## config.mk

```make
export PLATFORM = ihp-sg13g2
export DESIGN_NAME = serial_paralelo_alineado_flat
export DESIGN_NICKNAME = d
export VERILOG_FILES = /design/src/rtl/serial_paralelo_alineado_if.sv /design/src/rtl/serial_paralelo_alineado.sv /design/src/flat_wrapper.sv
export SDC_FILE = /design/constraint.sdc
export NUM_CORES = 1
export LEC_CHECK = 0
export BUFFER_PORTS_ARGS = -buffer_cell sg13g2_buf_2
export CAP_MARGIN = 20
export CORE_MARGIN = 20
export CORE_UTILIZATION = 58
export CTS_CLUSTER_DIAMETER = 80
export DETAILED_ROUTE_END_ITERATION = 10
export GPL_ROUTABILITY_DRIVEN = 0
export GPL_TIMING_DRIVEN = 0
export PLACE_DENSITY = 0.78
export SETUP_SLACK_MARGIN = 0.4
export SKIP_CTS_REPAIR_TIMING = 1
export SLEW_MARGIN = 20
export SYNTH_ARGS = -nofsm -noshare
export SYNTH_HDL_FRONTEND = slang
export SYNTH_SLANG_ARGS = --single-unit
```

## constraint.sdc

```tcl
create_clock -name clk -period 1.67 [get_ports clk]
set_input_delay 0.2505 -clock clk [delete_from_list [all_inputs] [get_ports clk]]
set_output_delay 0.2505 -clock clk [all_outputs]
set_load 0.03 [all_outputs]
```

## src/rtl/serial_paralelo_alineado_if.sv

```systemverilog
`default_nettype none
// ============================================================================
// Module   : serial_paralelo_alineado_if
// Brief    : Serial-in / aligned-word-out bundle for the comma-aligning
//            deserializer. The master drives the serial bit and its enable;
//            the slave returns aligned words plus lock status.
// Revision : 1.0 - initial release
// ============================================================================
interface serial_paralelo_alineado_if #(
  parameter int ANCHO = 10
) ();
  logic             enb;
  logic             entrada;
  logic [ANCHO-1:0] salidas;
  logic             valido;
  logic             es_coma;
  logic             sincronizado;
  logic [1:0]       estado;

  modport master (
    output enb, entrada,
    input  salidas, valido, es_coma, sincronizado, estado
  );

  modport slave (
    input  enb, entrada,
    output salidas, valido, es_coma, sincronizado, estado
  );
endinterface
`default_nettype wire

```

## src/rtl/serial_paralelo_alineado.sv

```systemverilog
`default_nettype none
// ============================================================================
// Module   : serial_paralelo_alineado
// Brief    : Deserializer that hunts for a comma pattern in a 1-bit stream,
//            locks word alignment after repeated aligned commas, emits one
//            aligned word per ANCHO enabled bits, and drops lock after
//            repeated misaligned commas.
// Revision : 1.0 - initial release
// ============================================================================
module serial_paralelo_alineado #(
  parameter int               ANCHO           = 10,
  parameter logic [ANCHO-1:0] COMA            = 10'b0011111010,
  parameter bit               AMBAS_DISP      = 1'b1,
  parameter int               COMAS_SYNC      = 3,
  parameter int               ERRORES_PERDIDA = 2
) (
  input  wire logic                    clk,
  input  wire logic                    rst,
  serial_paralelo_alineado_if.slave    bus
);

  localparam int FW = (ANCHO > 1) ? $clog2(ANCHO) : 1;
  localparam int CW = $clog2(COMAS_SYNC + 1);
  localparam int EW = $clog2(ERRORES_PERDIDA + 1);

  localparam logic [FW-1:0] C_FASE_ULT  = FW'(ANCHO - 1);
  localparam logic [CW-1:0] C_COMAS_MAX = CW'(COMAS_SYNC);
  localparam logic [CW-1:0] C_COMAS_UNO = CW'(1);
  localparam logic [EW-1:0] C_ERR_MAX   = EW'(ERRORES_PERDIDA);

  typedef enum logic [1:0] {
    HUNT = 2'b00,
    SYNC = 2'b01,
    LOCK = 2'b10
  } estado_t;

  estado_t          r_estado,    w_estado_n;
  logic [ANCHO-1:0] r_sr,        w_sr_n;
  logic [FW-1:0]    r_fase,      w_fase_n;
  logic [CW-1:0]    r_cnt_comas, w_cnt_comas_n;
  logic [EW-1:0]    r_cnt_err,   w_cnt_err_n;
  logic [ANCHO-1:0] r_salidas,   w_salidas_n;
  logic             r_valido,    w_valido_n;
  logic             r_es_coma,   w_es_coma_n;

  logic [ANCHO-1:0] w_ventana;
  logic             w_hay_coma;
  logic             w_frontera;
  logic [FW-1:0]    w_fase_inc;
  logic [CW-1:0]    w_comas_inc;
  logic [EW-1:0]    w_err_inc;

  // Window includes the bit being sampled now, so a comma is seen on its last bit
  assign w_ventana   = {r_sr[ANCHO-2:0], bus.entrada};
  assign w_hay_coma  = (w_ventana == COMA) || (AMBAS_DISP && (w_ventana == ~COMA));
  assign w_frontera  = (r_fase == C_FASE_ULT);
  assign w_fase_inc  = w_frontera ? '0 : r_fase + 1'b1;
  assign w_comas_inc = (r_cnt_comas == C_COMAS_MAX) ? r_cnt_comas : r_cnt_comas + 1'b1;
  assign w_err_inc   = (r_cnt_err == C_ERR_MAX) ? r_cnt_err : r_cnt_err + 1'b1;

  // Next-state and output decode; everything frozen unless enb is high
  always_comb begin
    w_estado_n    = r_estado;
    w_sr_n        = r_sr;
    w_fase_n      = r_fase;
    w_cnt_comas_n = r_cnt_comas;
    w_cnt_err_n   = r_cnt_err;
    w_salidas_n   = r_salidas;
    w_es_coma_n   = r_es_coma;
    w_valido_n    = 1'b0;

    if (bus.enb) begin
      w_sr_n = w_ventana;
      case (r_estado)
        HUNT: begin
          if (w_hay_coma) begin
            w_fase_n      = '0;
            w_cnt_comas_n = C_COMAS_UNO;
            if (COMAS_SYNC == 1) begin
              // Single-comma lock: this comma is also the first emitted word
              w_estado_n  = LOCK;
              w_cnt_err_n = '0;
              w_salidas_n = w_ventana;
              w_es_coma_n = 1'b1;
              w_valido_n  = 1'b1;
            end else begin
              w_estado_n = SYNC;
            end
          end
        end
        SYNC: begin
          w_fase_n = w_fase_inc;
          if (w_hay_coma) begin
            if (w_frontera) begin
              w_cnt_comas_n = w_comas_inc;
              if (w_comas_inc == C_COMAS_MAX) begin
                w_estado_n  = LOCK;
                w_cnt_err_n = '0;
                w_salidas_n = w_ventana;
                w_es_coma_n = 1'b1;
                w_valido_n  = 1'b1;
              end
            end else begin
              // Comma at a new phase: restart the count from this comma
              w_fase_n      = '0;
              w_cnt_comas_n = C_COMAS_UNO;
            end
          end
        end
        LOCK: begin
          w_fase_n = w_fase_inc;
          if (w_frontera) begin
            w_salidas_n = w_ventana;
            w_es_coma_n = w_hay_coma;
            w_valido_n  = 1'b1;
            if (w_hay_coma) begin
              w_cnt_err_n = '0;
            end
          end else if (w_hay_coma) begin
            w_cnt_err_n = w_err_inc;
            if (w_err_inc == C_ERR_MAX) begin
              // Drop lock; realignment waits for the next comma in HUNT
              w_estado_n    = HUNT;
              w_cnt_comas_n = '0;
            end
          end
        end
        default: begin
          w_estado_n = HUNT;
        end
      endcase
    end
  end

  // State register with synchronous reset
  always_ff @(posedge clk) begin
    if (rst) begin
      r_estado    <= HUNT;
      r_sr        <= '0;
      r_fase      <= '0;
      r_cnt_comas <= '0;
      r_cnt_err   <= '0;
      r_salidas   <= '0;
      r_valido    <= 1'b0;
      r_es_coma   <= 1'b0;
    end else begin
      r_estado    <= w_estado_n;
      r_sr        <= w_sr_n;
      r_fase      <= w_fase_n;
      r_cnt_comas <= w_cnt_comas_n;
      r_cnt_err   <= w_cnt_err_n;
      r_salidas   <= w_salidas_n;
      r_valido    <= w_valido_n;
      r_es_coma   <= w_es_coma_n;
    end
  end

  assign bus.salidas      = r_salidas;
  assign bus.valido       = r_valido;
  assign bus.es_coma      = r_es_coma;
  assign bus.sincronizado = (r_estado == LOCK);
  assign bus.estado       = r_estado;

endmodule
`default_nettype wire

```

## src/flat_wrapper.sv

```systemverilog
// flat-port wrapper written by rule: the top's interface ports become plain ports
module serial_paralelo_alineado_flat 
#(
  parameter int               ANCHO           = 10,
  parameter logic [ANCHO-1:0] COMA            = 10'b0011111010,
  parameter bit               AMBAS_DISP      = 1'b1,
  parameter int               COMAS_SYNC      = 3,
  parameter int               ERRORES_PERDIDA = 2
)
  (clk, rst, bus_enb, bus_entrada, bus_salidas, bus_valido, bus_es_coma, bus_sincronizado, bus_estado);
  serial_paralelo_alineado_if #(.ANCHO(ANCHO)) bus_i ();
  input  wire logic clk;
  input  wire logic rst;
  input wire logic [$bits(bus_i.enb)-1:0] bus_enb;
  input wire logic [$bits(bus_i.entrada)-1:0] bus_entrada;
  output wire logic [$bits(bus_i.salidas)-1:0] bus_salidas;
  output wire logic [$bits(bus_i.valido)-1:0] bus_valido;
  output wire logic [$bits(bus_i.es_coma)-1:0] bus_es_coma;
  output wire logic [$bits(bus_i.sincronizado)-1:0] bus_sincronizado;
  output wire logic [$bits(bus_i.estado)-1:0] bus_estado;
  assign bus_i.enb = bus_enb;
  assign bus_i.entrada = bus_entrada;
  assign bus_salidas = bus_i.salidas;
  assign bus_valido = bus_i.valido;
  assign bus_es_coma = bus_i.es_coma;
  assign bus_sincronizado = bus_i.sincronizado;
  assign bus_estado = bus_i.estado;
  serial_paralelo_alineado #(.ANCHO(ANCHO), .COMA(COMA), .AMBAS_DISP(AMBAS_DISP), .COMAS_SYNC(COMAS_SYNC), .ERRORES_PERDIDA(ERRORES_PERDIDA)) u_core (.clk(clk), .rst(rst), .bus(bus_i));
endmodule
```

==> results.md, run 1 <==
* Final Hold Vio Count at 0
* Post-Place Cell Area at 3623 um^2
* Routed Metal2 length at 3043 um
* Period utilisation layout at 80.58%
* Largest net degree at the start of global routing at 9
* Die Ht at 113.9 um
* Setup crit start kind: register
* Hold Path Class: in2reg
* Int Power at 0.001214 W
* Die W at 113.9 um
* # Taps at 0
* Reg clk slew, reported paths at 40 ps
* Syn Area/Cell at 15.54 um^2
* Die ar. at 12980 um^2
* GRT overflow at 0
* Core Util, Final at 79.88%
* Fillers at 220
* Max-fanout violation count at 0
* Post-synth top area cell: dfrbpq_1
* Final Non-Filler Cells at 285
* N_diodes at 0
* Seq cells post-synth at 31
* Cell variety after synth at 29
* Clk root buf: buf_4
* CP arrival at 1440 ps
* Ports at 19
* Clock latency on the worst-skew pair at 220 ps
* Power share of the clock group at 25.9%
* Netlist Area Pre-Place at 3170 um^2
* Synth area leaders: dfrbpq_1, a21oi_1, nand2_1
* Max-slew violation count at 0
* Post-synth top cells: dfrbpq_1, nand2_1, a21oi_1, nor2b_1, o21ai_1
* Vias in the first global route at 1595
* Switch share at 14.33%
* Status: completed
* Number of buffers created by CTS at 9
* DP HPWL at 4490 um
* Initial antenna violation count at 0
* Row cnt at 18
* Max Cap Viol at 0
* Final nets at 290
* Clock sink count at 31
* Antenna Nets Post-Route at 0
* CTS tree: built
* Fin crit period at 1346 ps
* WL final at 6016 um
* RSZ-0062 raised after global routing: yes
* WS Path Type: reg2reg
* Maximum clock insertion buffer count at 2
* Yosys warns at 1
* Metal3 routed WL at 2640 um
* Mapped Cells at 204
* Area share of the largest cell type after synthesis at 47.91%
* Layout cell share with drive strength beyond 1 at 18.95%
* Power per standard cell area at 355.1 nW/um^2
* Fmax at 0.7431 GHz
* Logic pwr share at 2.9%
* Pre-CTS WS at -52.12 ps
* Lkg Pwr at 82.12 nW
* Worst Path Required at 1770 ps
* Port Buffer Count at 17
* Routed length per instance at 21.11 um
* Finished Cell Area at 3992 um^2
* Final Skew at 4.560 ps
* Initial Util at 63.44%
* Metal4 wire length at 333 um
* First-pass GRT wire length at 9403 um
* DRT iter0 DRCs at 157
* Tightest Pin Transition at 215.0 ps
* Core Region at 4997 um^2
* Max-slew headroom at 91.43%
* H-tree levels at 3
* Most common cell in the netlist: dfrbpq_1
* Crit. End Element: register
* Crit path max fanout at 8
* # setup viols final at 0
* NetSw at 0.0002031 W
* Vias per Instance at 5.775
* Sequential area share after synthesis at 47.91%
* DRC viols at 0
* Most common flop cell mapped by yosys: dfrbpq_1
* Placed insts at 262
* Seq pwr share at 71.2%
* Slack of the critical path at 324.3 ps
* Layout area overhead at 25.93%
* Maximum vdd ir drop at 2.338 mV
* Via count at 1646
* Gr usage total at 6.641%
* Pre-Repair DR Iteration Count at 4
## cell type report
| cell class | count | area, um^2 | area share (%) |
|---|---|---|---|
| clock inverter | 1 | 5.443 | 0.1364 |
| timing repair buffer | 41 | 404.6 | 10.14 |
| clock buffer | 9 | 130.6 | 3.273 |
| buffer | 10 | 94.35 | 2.364 |
| inverter | 13 | 72.58 | 1.818 |
| multi-input combinational | 149 | 1533 | 38.41 |
| tie | 31 | 225.0 | 5.636 |
| sequential | 31 | 1526 | 38.23 |
## path summary, 6_finish.rpt
kind,from,end,slack (ps),cells past startpoint
worst max register to register,u_core.r_sr[7],u_core.bus.salidas[2],320,7
worst max-delay path,u_core.r_sr[7],u_core.bus.salidas[2],320,7
worst min-delay path,bus_entrada,u_core.r_sr[0],230,3
worst min register to register,u_core.bus.es_coma,u_core.bus.es_coma,300,2
## stage by stage
step	hold slack (ps)	total power (W)	setup TNS (ps)
after floorplan	294.3	0.001044	0
after global placement	283.9	0.001053	0
after detailed placement	287.9	0.001057	-285.8
after CTS	223.9	0.001424	-30.05
after global routing	211.5	0.001471	0
final	232.8	0.001418	0
## power groups by stage
stage,Sequential [W],Clock [W],Combinational (W)
finish,0.00101,0.000368,0.0000410
global route,0.00101,0.000418,0.0000459
CTS,0.00101,0.000378,0.0000382
detailed placement,0.00102,0,0.0000380
global placement,0.00102,0,0.0000336
floorplan,0.00102,0,0.0000254
## layer usage
metal	GRT usage [%]	part of all wire, %
Metal5	0	0
Metal4	0	5.5
Metal3	10.48	44
Metal2	16.88	51
## worst max-delay path, stage by stage, from the launching register on
cell and delay (ps):
dfrbpq_2 200, nand2b_1 100, nor4_2 210, a22oi_1 170, o21ai_1 200, buf_8 130
buf_16 70, mux2_1 150
## cell families (layout without fill, tap and decap cells)
group	Yosys count	count (layout)	share of synthesized area (%)
DFF	31	31	47.91
AOI/OAI and AO/OA	44	44	13.56
and+or+nand+nor	93	93	26.39
buffers and inverters	23	74	5.152
other	1	31	0.2290
xor gates and xnor gates	2	2	0.9159
muxes	10	10	5.839
## state kept, by name, indices dropped and copies added, names as in the netlist
signal	flops
u_core.bus.salidas	10
u_core.r_sr	9
u_core.r_fase	4
u_core.bus.estado	2
u_core.r_cnt_comas	2
u_core.r_cnt_err	2
u_core.bus.es_coma	1
u_core.bus.valido	1
## layout by cell type (no fill, tap or decap), types with 3 or more instances in the layout
cell type,Yosys,final
inv_1,13,13
a22oi_1,3,3
buf_1,7,24
nor2_1,11,10
tiehi,1,31
mux2_1,8,8
o21ai_1,15,15
buf_4,0,9
nand2b_1,10,7
nor4_1,3,3
or3_1,3,3
a221oi_1,4,4
nand2b_2,0,3
dfrbpq_2,0,4
nor3_2,0,3
buf_8,1,3
a21oi_1,21,19
nor3_1,6,3
nor2b_1,19,19
buf_2,2,23
dfrbpq_1,31,27
nand3_1,5,5
nand2_1,26,26
Note: power is estimated with default switching activity, not from simulation.
==> run 2: changes to the inputs <==
- clock period: 1.67 -> 1.3 ns (I/O delays scaled with it)
==> run 2 against run 1 <==
- the run now ends with negative setup slack unresolved
- global-route usage increased by 0.16 points
- utilization increased by 4.0 points
- combinational power increased by 52%
==> results.md, run 2 (synthesized netlist as in run 1, its figures left out) <==
* Status: complete, but fails checks
* Failing checks: negative setup slack
* Max-slew violation count at 0
* Most common cell after layout, fill and taps aside: tiehi
* CP top delay family: simple AND/OR/NAND/NOR gates
* Critical path cell sequence: nand2b_1, nor4_2, a22oi_1, o21ai_1, buf_2, buf_8, buf_16, mux2_1
* Clock sink count at 31
* Worst Path Required at 1400 ps
* Crit path max fanout at 8
* Slack of the critical path at -35.38 ps
* Max FFs per register at 10
* DP HPWL at 4584 um
* Most frequent cells in the layout: tiehi, nand2_1, dfrbpq_1, buf_2, buf_1
* Hold Path Class: in2reg
* Metal4 wire length at 411 um
* Logic pwr share at 3.3%
* Max-fanout violation count at 0
* Reg clk slew, reported paths at 40 ps
* Area of the multi-input gates at 1577 um^2
* Fillers at 195
* Power per standard cell area at 453.2 nW/um^2
* Largest net degree at the start of global routing at 9
* Routed length per instance at 22.73 um
* Metal3 GRT Util at 10.34%
* Setup crit start kind: register
* Busiest layer in global routing: Metal2
* Row cnt at 18
* Switch share at 15.25%
* Total power at 0.001900 W
* Final Hold Vio Count at 0
* Fmax at 0.7489 GHz
* Worst Hold Depth at 3
* Seq pwr share at 68.2%
* Maximum vdd ir drop at 6.084 mV
* Reg2reg path depth at 8
* Crit. End Element: register
* Port Buffer Count at 17
* GRT Metal4 Usage at 0.1130%
* Vias per Instance at 5.892
* DRT iter0 DRCs at 111
* CTS tree: built
* Clock latency on the worst-skew pair at 220 ps
* Layout cell share with drive strength beyond 1 at 23.96%
* Vias in the first global route at 1633
* Storage cell area at 1531 um^2
* NetSw at 0.0002897 W
* Crit. path cell count at 8
* First-pass GRT wire length at 9612 um
* Routed Metal2 length at 3402 um
* Max-slew headroom at 90.86%
* Number of buffers created by CTS at 9
* CP arrival at 1430 ps
* H-tree levels at 3
* Clk root buf: buf_4
* N_diodes at 0
* DRC viols at 0
* Core Region at 4997 um^2
* # setup viols final at 8
* Metal3 routed WL at 2724 um
* Max Cap Viol at 0
* WL final at 6545 um
* Maximum clock insertion buffer count at 2
* Final nets at 288
* Int Power at 0.001610 W
* Final Skew at 5.452 ps
* WS Path Type: reg2reg
* Gr usage total at 6.804%
* Tightest Pin Transition at 229.3 ps
* Setup tns final at -169.3 ps
* Lkg Pwr at 78.46 nW
* Die Ht at 113.9 um
* # Taps at 0
* Layout area overhead at 32.23%
* RSZ-0062 raised after global routing: yes
* Slowest cell on crit path: dfrbpq_2
* Pre-Repair DR Iteration Count at 4
* Slowest cell delay on critical path at 210 ps
* Ports at 19
* Die W at 113.9 um
* Antenna Nets Post-Route at 0
* Initial antenna violation count at 0
* Initial Util at 63.44%
* Metal2 usage at 17.71%
* Period utilisation layout at 102.7%
* Fin crit period at 1335 ps
* Die ar. at 12980 um^2
* GRT overflow at 0
* Crit path buf inv count at 3
* Power share of the clock group at 28.5%
* Via count at 1697
-- run 2: power by group through the flow --
stage,sequential [W],combinational (W),clock (W)
after floorplan,0.00131,0.0000327,0
after global routing,0.00129,0.0000691,0.000600
after detailed placement,0.00131,0.0000499,0
after CTS,0.00129,0.0000502,0.000543
final,0.00130,0.0000623,0.000541
after global placement,0.00131,0.0000440,0
-- run 2: worst paths after layout --
path | slack, ps | end | from
min | 170 | u_core.r_sr[0] | bus_entrada
max reg2reg | -40 | u_core.bus.salidas[5] | u_core.r_sr[4]
max | -40 | u_core.bus.salidas[5] | u_core.r_sr[4]
min reg2reg | 330 | u_core.bus.es_coma | u_core.bus.es_coma
-- run 2: area by class of cell --
class	instances	share of cell area, %
buffer	10	2.597
clock buffer	14	3.983
clock inverter	1	0.1299
inverter	13	1.818
multi-input combinational	149	37.62
sequential	31	36.54
tie	31	5.368
timing repair buffer	39	11.95
-- run 2: worst register-to-register path, delay by kind of cell (launching register included) --
family	cells	stage delay, ps
AND/OR/NAND/NOR	2	310
flip-flops	1	210
buffers and inverters	3	280
multiplexers	1	160
AO/OA/AOI/OAI	2	250
-- run 2: stage by stage --
step / worst slack [ps] / util, % / cell area (um^2) / cells / hold WS [ps]
after detailed placement: -447.9 / 72.91 / 3643 / 262 / 309.2
after global routing: -79.64 / 83.88 / 4191 / 288 / 173.4
after CTS: -455.5 / 76.36 / 3816 / 277 / 173.2
after floorplan: 96.93 / - / 3409 / 234 / 294.3
after global placement: -129.4 / 71.31 / 3563 / 251 / 283.8
final: -35.38 / 83.88 / 4191 / 288 / 173.9
-- run 2: routing by layer --
| layer | up-vias | share of wire [%] |
|---|---|---|
| Metal5 | - | 0.092 |
| Metal4 | 4 | 6.3 |
| Metal3 | 80 | 42 |
| Metal2 | 759 | 52 |
| Metal1 | 854 | - |
